===== src/rtl/inst_fetch_unit.sv =====
// inst_fetch_unit: PC owner that fetches instruction words over req/ack and hands them on with valid/ready.
module inst_fetch_unit #(
  parameter int PC_W = 12,
  parameter int INST_W = 16,
  parameter logic [PC_W-1:0] RESET_PC = '0
) (
  input  logic              clk,
  input  logic              rst,
  input  logic              start,
  output logic              imem_req,
  output logic [PC_W-1:0]   imem_addr,
  input  logic              imem_ack,
  input  logic [INST_W-1:0] imem_rdata,
  output logic [INST_W-1:0] inst,
  output logic              inst_valid,
  input  logic              inst_ready,
  input  logic [1:0]        pc_src,
  input  logic [PC_W-1:0]   jump_target,
  input  logic [7:0]        branch_off,
  output logic [PC_W-1:0]   pc,
  output logic [15:0]       retired
);
  typedef enum logic [1:0] {IDLE, FETCH, HOLD} state_t;
  state_t r_state, w_next;
  logic [PC_W-1:0] r_pc, w_off, w_pc_next;
  logic [INST_W-1:0] r_inst;
  logic [15:0] r_retired;
  logic w_req, w_valid, w_consume;
  always_ff @(posedge clk or posedge rst)
    if (rst) r_state <= IDLE;
    else r_state <= w_next;
  always_comb begin
    w_next = r_state;
    w_req = 1'b0;
    w_valid = 1'b0;
    case (r_state)
      IDLE: w_next = start ? FETCH : IDLE;
      FETCH: begin
        w_req = 1'b1;
        w_next = imem_ack ? HOLD : FETCH;
      end
      HOLD: begin
        w_valid = 1'b1;
        w_next = inst_ready ? FETCH : HOLD;
      end
      default: w_next = IDLE;
    endcase
  end
  assign w_consume = w_valid && inst_ready;
  assign w_off = {{(PC_W-8){branch_off[7]}}, branch_off};
  // pc_src encoding: 10 sequential, 00 jump, 01 pc-relative branch, 11 refetch
  assign w_pc_next = pc_src == 2'b00 ? jump_target :
                     pc_src == 2'b01 ? r_pc + PC_W'(1) + w_off :
                     pc_src == 2'b11 ? r_pc : r_pc + PC_W'(1);
  always_ff @(posedge clk or posedge rst)
    if (rst) begin
      r_pc <= RESET_PC;
      r_inst <= '0;
      r_retired <= '0;
    end else begin
      if (w_req && imem_ack) r_inst <= imem_rdata;
      if (w_consume) begin
        r_pc <= w_pc_next;
        r_retired <= r_retired == 16'hFFFF ? r_retired : r_retired + 16'd1;
      end
    end
  assign imem_req = w_req;
  assign imem_addr = r_pc;
  assign inst = r_inst;
  assign inst_valid = w_valid;
  assign pc = r_pc;
  assign retired = r_retired;
endmodule


===== config.mk =====
export PLATFORM = ihp-sg13g2
export DESIGN_NAME = inst_fetch_unit
export DESIGN_NICKNAME = d
export VERILOG_FILES = /design/src/rtl/inst_fetch_unit.sv
export SDC_FILE = /design/constraint.sdc
export NUM_CORES = 1
export LEC_CHECK = 0
export ABC_AREA = 1
export BUFFER_PORTS_ARGS = -buffer_cell sg13g2_buf_1
export CAP_MARGIN = 20
export CORE_ASPECT_RATIO = 1.1
export CORE_MARGIN = 22
export CORE_UTILIZATION = 30
export DETAILED_ROUTE_END_ITERATION = 8
export GPL_TIMING_DRIVEN = 0
export PLACE_DENSITY = 0.53
export SYNTH_ARGS = -nofsm -noshare
export SYNTH_HDL_FRONTEND = slang
export SYNTH_SLANG_ARGS = --single-unit

===== constraint.sdc =====
create_clock -name clk -period 2.9 [get_ports clk]
set_input_delay 0.58 -clock clk [delete_from_list [all_inputs] [get_ports clk]]
set_output_delay 0.58 -clock clk [all_outputs]
set_load 0.03 [all_outputs]

==> results of run 1 <==
-- layout make-up --
type	count	area [um^2]
Fill cell	1022	9710
Clock inverter	2	10.9
Buffer	17	123
Multi-Input combinational cell	217	2220
Inverter	39	216
Clock buffer	9	131
Sequential cell	46	2250
Timing Repair Buffer	113	820
-- cell usage after synthesis (5+ instances only) --
master	instances	area, um^2
xor2_1	5	72.6
dfrbpq_1	46	2250
nand2_1	51	370
nor2b_1	8	72.6
nand2b_1	5	45.4
nand2_2	9	98.0
inv_1	37	201
buf_1	17	123
a22oi_1	5	54.2
nand3_1	21	191
nor2_1	20	145
mux2_1	16	290
a21oi_1	20	181
xnor2_1	22	319
o21ai_1	14	127
-- registers in the layout, summed over array words and instances (netlist names) --
register,count
imem_addr,12
inst,16
r_state,2
retired,16
-- stage by stage --
step,utilization,hold slack [ns],setup WS [ns],power [W],cell area (um^2)
after detailed placement,0.363,0.286,0.700,0.00241,5630
after global placement,0.357,0.283,0.720,0.00238,5530
after floorplan,-,0.314,1.03,0.00208,4810
after CTS,0.373,0.301,0.762,0.00267,5770
final,0.373,0.294,0.789,0.00264,5770
after global routing,0.373,0.310,0.529,0.00281,5770
-- layer usage --
layer / track usage / part of all wire / vias up
Metal1: - / - / 1319
Metal2: 0.127 / 0.52 / 1049
Metal3: 0.0900 / 0.47 / 17
Metal5: 0 / 0.00018 / -
Metal4: 0 / 0.0092 / 2
-- worst max-delay path, delay by kind of cell (launching register included) --
family,cells,cell delay [ns]
flops,1,0.20
buf+inv,1,0.17
compound gates,1,0.08
xor+xnor,1,0.16
simple gates,16,1.39
-- kinds of logic (layout without fill, tap and decap cells) --
logic type / count (synthesis) / count (layout)
and+or+nand+nor: 128 / 128
buffers and inverters: 56 / 180
AOI/OAI and AO/OA: 46 / 46
DFF: 46 / 46
xor gates and xnor gates: 27 / 27
muxes: 16 / 16
-- worst paths after layout --
path | endpoint | depth (start not counted) | slack, ns | from
max in group asynchronous | retired[2] | 6 | 1.35 | rst
min in group asynchronous | r_state[1] | 3 | 0.68 | rst
setup / recovery | imem_addr[11] | 19 | 0.79 | imem_addr[0]
hold / removal | retired[2] | 1 | 0.29 | retired[2]
setup reg to reg | imem_addr[11] | 19 | 0.79 | imem_addr[0]
hold reg to reg | retired[2] | 1 | 0.29 | retired[2]
-- power by group --
part,switching (W),internal [W]
clock network,0.000146,0.000116
logic,0.000730,0.000397
registers,0.000101,0.00115
total,0.000977,0.00166
==> qor.txt, run 1 <==
outcome: completed
Die Span X: 165 um
DR iter-0 viols: 83
WP data required: 3.03 ns
Distinct cells, synth: 26
CTS max path bufs: 2
RSZ-0062 raised after global routing: false
post-route minimum period: 2.11 ns
Clk Latency, worst-skew pair: 0.23 ns
share of layout cells above drive strength 1: 0.0587
n_diodes: 0
pins over their fanout limit: 0
post-route ant nets: 0
Remaining Overflow, GRT: 0
starting density of the core: 0.311
WL Metal3: 5.36 mm
TritonCTS Sinks: 46
die area: 29100 um^2
Worst Path Max Fanout: 8
CTS resizes: 0
Critical Path Source Type: flop
number of global-route vias before repair: 2531
Avg Synthesized Cell Area: 15.1 um^2
CTS H-tree depth: 3
xor and xnor area share after synthesis: 0.0815
Yosys reg bits: 46
setup violators final: 0
FP Rows: 34
I/O Pins: 101
DR WL/cell: 25.6 um
Die H: 177 um
drt drc: 0
PwrDens: 458 nW/um^2
TritonCTS clock tree: done
post-CTS setup buffer count: 0
global placement routability congestion: 0.533
CP max-delay cell: nand3_1
fin nets: 486
Area growth syn-to-layout: 20.0%
Crit. End Element: flop
max_cap viols: 0
CP most frequent cell: nand2_1
post-synthesis cell count: 319
Compound-Gate Fraction of Synth Area: 0.0958
Core Footprint: 15500 um^2
critical path arrival: 2.24 ns
Post-Synthesis Cell Area: 4810 um^2
Worst Tran Pin Value: 0.332 ns
CP peak stage delay: 0.21 ns
largest family of logic cells by synthesized area: simple AND/OR/NAND/NOR gates
mux cell area share after synthesis: 0.0604
Max Slew Vio Count: 0
DR pass1 iterations: 4
pin count of the biggest net entering global routing: 9
Clock transition at path regs: 0.05 ns
first-pass GRT wire length: 17.0 mm
final hold viol count: 0
tap cells: 0
hold_buf cts: 0
Synth warnings: 1
dpl cells: 432
Post-synth top flop: dfrbpq_1
Clock Skew: 0.00554 ns
gr usage total: 0.0533
total negative slack: 0 ns
highest-count cells in the layout ignoring fill and taps: 130 x buf_1, 51 x nand2_1, 46 x dfrbpq_1, 39 x inv_1, 22 x xnor2_1
CTS root buf: buf_4
sequential area share after synthesis: 0.469
Total Wirelength: 11.3 mm
initial antenna violation count: 0
Max Freq: 0.474 GHz
post-route clock period utilization: 0.728
number of buffers added on ports: 100
Post-Syn Nets: 362
worst path cell trace: buf_1 -> nand3_1 -> nor2_2 -> nand2_2 -> nor2_2 -> nand2_2 -> xnor2_1 -> nand2b_1 -> nand2_1 -> a21oi_1 -> nand3_1 -> nand2_1 -> nand2_1 -> nand2_1 -> nand2_1 -> nand2_1 -> nand3_1 -> nand2_1 -> nand2_1
maximum vdd drop: 6.71 mV
Simple-Gate Fraction of Synth Area: 0.223
Vias/cell: 5.39
leakage power: 627 nW
Metal4 wire len: 104 um
type of the worst setup path: reg -> reg
Hold Crit Class: reg -> reg
DRT Metal2 WL: 5.86 mm
post-DP HPWL: 9.38 mm
CTS Buf Count: 9
Layout Cells excl Fill: 443
total number of vias: 2387
relative slew slack: 0.868
commonest non-fill, non-tap cell in the layout: buf_1
No activity file was read; power rests on OpenSTA's default activity.
==> inputs of run 2 (changes only) <==
ABC_AREA = 0   (was 1)
PLACE_DENSITY = 0.54   (was 0.53)
clock period = 1.8 ns   (was 2.9 ns; I/O delays follow)
==> qor.txt, run 2 <==
outcome: finished, violations left
violated checks: setup timing
worst path cell trace: buf_1 -> o21ai_1 -> a221oi_1 -> buf_2 -> buf_1 -> a21oi_2 -> nor3_2 -> o21ai_1 -> or2_1 -> buf_8 -> buf_4 -> a21oi_2 -> o21ai_1 -> a221oi_1
DR iter-0 viols: 163
Die H: 184 um
post-synthesis cell count: 348
multi-input logic area: 2800 um^2
final setup margin: -0.0309 ns
Vias/cell: 5.92
post-route ant nets: 0
post-route minimum period: 1.83 ns
WP data required: 1.90 ns
Area after DPL: 6260 um^2
Die Span X: 171 um
final hold viol count: 0
maximum vdd drop: 7.45 mV
number of global-route vias before repair: 3054
Worst Tran Pin Value: 0.352 ns
Critical Path Stages: 14
Clock Skew: 0.00617 ns
CP peak stage delay: 0.18 ns
Total Wirelength: 13.7 mm
max_cap viols: 0
commonest non-fill, non-tap cell in the layout: buf_1
dpl cells: 472
Clock transition at path regs: 0.05 ns
total negative slack: -0.0309 ns
count leader, synth: dfrbpq_1
WL Metal3: 6.18 mm
CTS root buf: buf_4
CP max-delay cell: a221oi_1
Yosys top cell area share: 0.420
number of buffers added on ports: 100
tap cells: 0
FP Rows: 36
CP most frequent cell: o21ai_1
leakage power: 685 nW
TritonCTS Sinks: 46
Post-Syn Nets: 391
CP top delay family: compound AO/OA/AOI/OAI gates
Layout Cells excl Fill: 507
Post-Synthesis Cell Area: 5360 um^2
gr usage total: 0.0583
n_diodes: 0
Worst Reg-to-Reg Cells: 15
sequential area share after synthesis: 0.420
Metal4 wire len: 280 um
share of layout cells above drive strength 1: 0.0848
first-pass GRT wire length: 20.5 mm
Fin Hold WS: 0.294 ns
CTS Buf Count: 9
Core Footprint: 17300 um^2
post-route clock period utilization: 1.02
CTS H-tree depth: 3
RSZ-0062 raised after global routing: true
pin count of the biggest net entering global routing: 9
setup violators final: 1
drt drc: 0
Synth warnings: 1
post-DP HPWL: 10.7 mm
relative slew slack: 0.860
Hold Crit Class: reg -> reg
global placement routability congestion: 0.540
Hold Path Cell Cnt: 1
Max Freq: 0.546 GHz
Area growth syn-to-layout: 25.4%
top area cells in the synthesized netlist: dfrbpq_1 42%, xnor2_1 6.8%, o21ai_1 6.6%
Final Instance Area: 6720 um^2
Clk Latency, worst-skew pair: 0.24 ns
total number of vias: 3003
pins over their fanout limit: 0
CTS max path bufs: 2
Distinct cells, synth: 34
register area: 2260 um^2
Buf+Inv Stages, Crit Path: 5
Avg Synthesized Cell Area: 15.4 um^2
TritonCTS clock tree: done
DR pass1 iterations: 4
critical path arrival: 1.93 ns
Post-synth top cells: 46 x dfrbpq_1, 39 x o21ai_1, 27 x nand2_1
Critical Path Source Type: primary input
initial antenna violation count: 0
DRT Metal2 WL: 7.21 mm
Yosys reg bits: 46
hold_buf cts: 0
Post-synth top flop: dfrbpq_1
Remaining Overflow, GRT: 0
type of the worst setup path: in -> reg
starting density of the core: 0.310
Max Slew Vio Count: 0
Worst Path Max Fanout: 7
highest-count cells in the layout ignoring fill and taps: 160 x buf_1, 43 x dfrbpq_1, 39 x o21ai_1, 27 x nand2_1, 25 x xnor2_1
largest area contributor in the netlist: dfrbpq_1
I/O Pins: 101
die area: 31600 um^2
fin nets: 550
# fillers: 1135
Crit. End Element: flop
PwrDens: 713 nW/um^2
DR WL/cell: 27.0 um
==> run 2: cell types whose count changed after synthesis, moves of 5 or more <==
cell	change
o21ai_1	+25
nand2_1	-24
inv_1	-23
nand2_2	-8
nor3_1	+8
and2_1	+6
nand3_1	-6
a22oi_1	+5
nand4_1	+5
==> run 2: metrics by stage <==
step           utilization  total power, W  worst slack (ns)
4_1_cts              0.380         0.00477           -0.0212
2_1_floorplan            -         0.00355            0.0711
3_3_place_gp         0.352         0.00409            -0.243
3_5_place_dp         0.362         0.00417            -0.281
5_1_grt              0.388         0.00509            -0.190
6_report             0.388         0.00479           -0.0309
==> run 2: cells by family after synthesis <==
| logic type | after synthesis | share of synthesized area |
|---|---|---|
| compound gates | 84 | 0.156 |
| mux | 19 | 0.0643 |
| xor+xnor | 31 | 0.0840 |
| simple gates | 126 | 0.211 |
| flops | 46 | 0.420 |
| buf+inv | 42 | 0.0636 |
==> run 2: routing by layer <==
| metal | track usage | vias up | part of all wire |
|---|---|---|---|
| Metal1 | - | 1565 | - |
| Metal2 | 0.148 | 1369 | 0.53 |
| Metal3 | 0.0914 | 69 | 0.45 |
| Metal4 | 0 | 0 | 0.020 |
| Metal5 | 0 | - | 0 |
==> run 2: path summary, 6_finish.rpt <==
path                                from      endpoint  slack [ns]
max in group asynchronous            rst    retired[4]        0.62
min                          retired[12]   retired[12]        0.29
max reg2reg                 imem_addr[2]  imem_addr[9]       -0.03
min in group asynchronous            rst  imem_addr[5]        0.48
min reg2reg                  retired[12]   retired[12]        0.29
max                        branch_off[0]  imem_addr[9]       -0.03
==> run 2: where the power goes <==
| group | total [W] | internal (W) | switching, W |
|---|---|---|---|
| Sequential | 0.00205 | 0.00187 | 0.000173 |
| Combinational | 0.00232 | 0.000983 | 0.00134 |
| Clock | 0.000426 | 0.000187 | 0.000238 |
| Total | 0.00479 | 0.00305 | 0.00175 |
==> run 2: final cells by class <==
class                           instances  share of cell area
Timing Repair Buffer                  150               0.181
Clock inverter                          2             0.00162
Buffer                                 26              0.0340
Clock buffer                            9              0.0194
Multi-Input combinational cell        260               0.417
Inverter                               14              0.0113
Sequential cell                        46               0.336
==> run 2: repair_timing <==
item                                    4_1_cts  5_1_grt
endpoints found under the setup margin        5        9
setup buffers                                10       19
gates resized for setup                      16       10
gates cloned                                  0        0
hold endpoints to repair                      0        0
pin swaps                                    10       17
==> inputs of run 3 (changes only) <==
BUFFER_PORTS_ARGS = -buffer_cell sg13g2_buf_4   (was -buffer_cell sg13g2_buf_1)
==> qor.txt, run 3 (synthesis results as in run 2) <==
total number of vias: 2963
Worst Tran Pin Value: 0.335 ns
share of layout cells above drive strength 1: 0.285
Core Footprint: 17300 um^2
post-DP HPWL: 10.9 mm
post-route clock period utilization: 0.986
tap cells: 0
Hold Crit Class: reg -> reg
pin count of the biggest net entering global routing: 9
hold_buf cts: 0
r2r startpoint: imem_addr[0]
post-route ant nets: 0
Worst Path Max Fanout: 8
Clk Latency, worst-skew pair: 0.23 ns
crit path capture: imem_addr[9]
I/O Pins: 101
TritonCTS Sinks: 46
Remaining Overflow, GRT: 0
fin util: 0.427
TritonCTS clock tree: done
Die H: 184 um
RSZ-0062 raised after global routing: true
starting density of the core: 0.310
max_cap viols: 0
post-place setup slack: -0.297 ns
WP data required: 1.90 ns
gr usage total: 0.0604
drt drc: 0
multi-input logic area: 2830 um^2
number of buffers added on ports: 100
CTS H-tree depth: 3
Total Wirelength: 14.1 mm
CTS root buf: buf_4
post-route minimum period: 1.77 ns
maximum vdd drop: 8.87 mV
Max Slew Vio Count: 0
total negative slack: 0 ns
fin nets: 545
# fillers: 1100
Vias/cell: 5.90
Crit. End Element: flop
outcome: completed
leakage power: 663 nW
Die Span X: 171 um
CP Launch Point: imem_addr[0]
Clock transition at path regs: 0.05 ns
PwrDens: 691 nW/um^2
n_diodes: 0
setup violators final: 0
register area: 2260 um^2
highest-count cells in the layout ignoring fill and taps: 109 x buf_4, 60 x buf_1, 43 x dfrbpq_1, 39 x o21ai_1, 27 x nand2_1
Critical Path Source Type: flop
Fin Hold WS: 0.295 ns
relative slew slack: 0.866
die area: 31600 um^2
number of global-route vias before repair: 3010
CTS Buf Count: 9
initial antenna violation count: 0
type of the worst setup path: reg -> reg
FP Rows: 36
global placement routability congestion: 0.537
Reg2Reg Capture Point: imem_addr[9]
first-pass GRT wire length: 21.3 mm
CTS max path bufs: 2
commonest non-fill, non-tap cell in the layout: buf_4
DR pass1 iterations: 4
critical path arrival: 1.87 ns
Worst Reg-to-Reg Cells: 13
pins over their fanout limit: 0
final setup margin: 0.0261 ns
Area growth syn-to-layout: 37.8%
R2R Setup Slk: 0.03 ns
final hold viol count: 0
Clock Skew: 0.00646 ns
Max Freq: 0.564 GHz
DR iter-0 viols: 171
DR WL/cell: 28.0 um
==> run 3: cell count changes in the layout (fill, tap and decap cells not counted), sizes merged <==
cell  change
buf       -5
==> run 3: area by class of cell <==
type | instances | share of cell area
Buffer | 24 | 0.0265
Clock buffer | 9 | 0.0177
Clock inverter | 2 | 0.00147
Inverter | 14 | 0.0103
Multi-Input combinational cell | 260 | 0.383
Sequential cell | 46 | 0.306
Timing Repair Buffer | 147 | 0.255
==> run 3: power by group <==
group,internal [W],switching [W]
logic,0.00126,0.00134
registers,0.00187,0.000187
clock network,0.000188,0.000248
==> run 3: how the worst min path moves through the flow <==
stage	from	to	slack, ns	cells after the start
after floorplan	r_state[0]	r_state[0]	0.28	1
after global placement	retired[2]	retired[2]	0.29	1
after detailed placement	imem_addr[5]	imem_addr[5]	0.28	2
after CTS	inst_ready	r_state[1]	0.29	2
after global routing	imem_rdata[8]	inst[8]	0.28	2
final	imem_addr[5]	imem_addr[5]	0.29	2
==> run 3: timing repair <==
action,4_1_cts,5_1_grt
endpoints found under the hold margin,0,0
pin swaps,9,14
resized for setup,17,13
setup buffers,10,13
setup endpoints to repair,6,9
==> run 3: worst max-delay path, cell delays in order, from the launching register on <==
cell and delay [ns]:
dfrbpq_2 0.20, buf_8 0.09, o21ai_1 0.12, a221oi_1 0.11
buf_2 0.11, a221oi_1 0.18, buf_1 0.13, nor4_2 0.05
nor3_2 0.12, or2_1 0.12, buf_8 0.09, nand3b_1 0.08
a221oi_1 0.16, a221oi_1 0.10
==> run 3: metal layers <==
metal	vias up	global-route usage	wire length [um]
Metal1	1549	-	-
Metal2	1358	0.148	7220
Metal3	56	0.0972	6500
Metal4	0	0.00218	338
Metal5	-	0	0
==> run 3: through the flow <==
| stage | power (W) | cells | instance area, um^2 |
|---|---|---|---|
| 2_1_floorplan | 0.00355 | 348 | 5360 |
| 5_1_grt | 0.00539 | 502 | 7380 |
| 4_1_cts | 0.00509 | 491 | 7260 |
| 6_report | 0.00510 | 502 | 7380 |
| 3_5_place_dp | 0.00451 | 472 | 6990 |
| 3_3_place_gp | 0.00445 | 448 | 6810 |
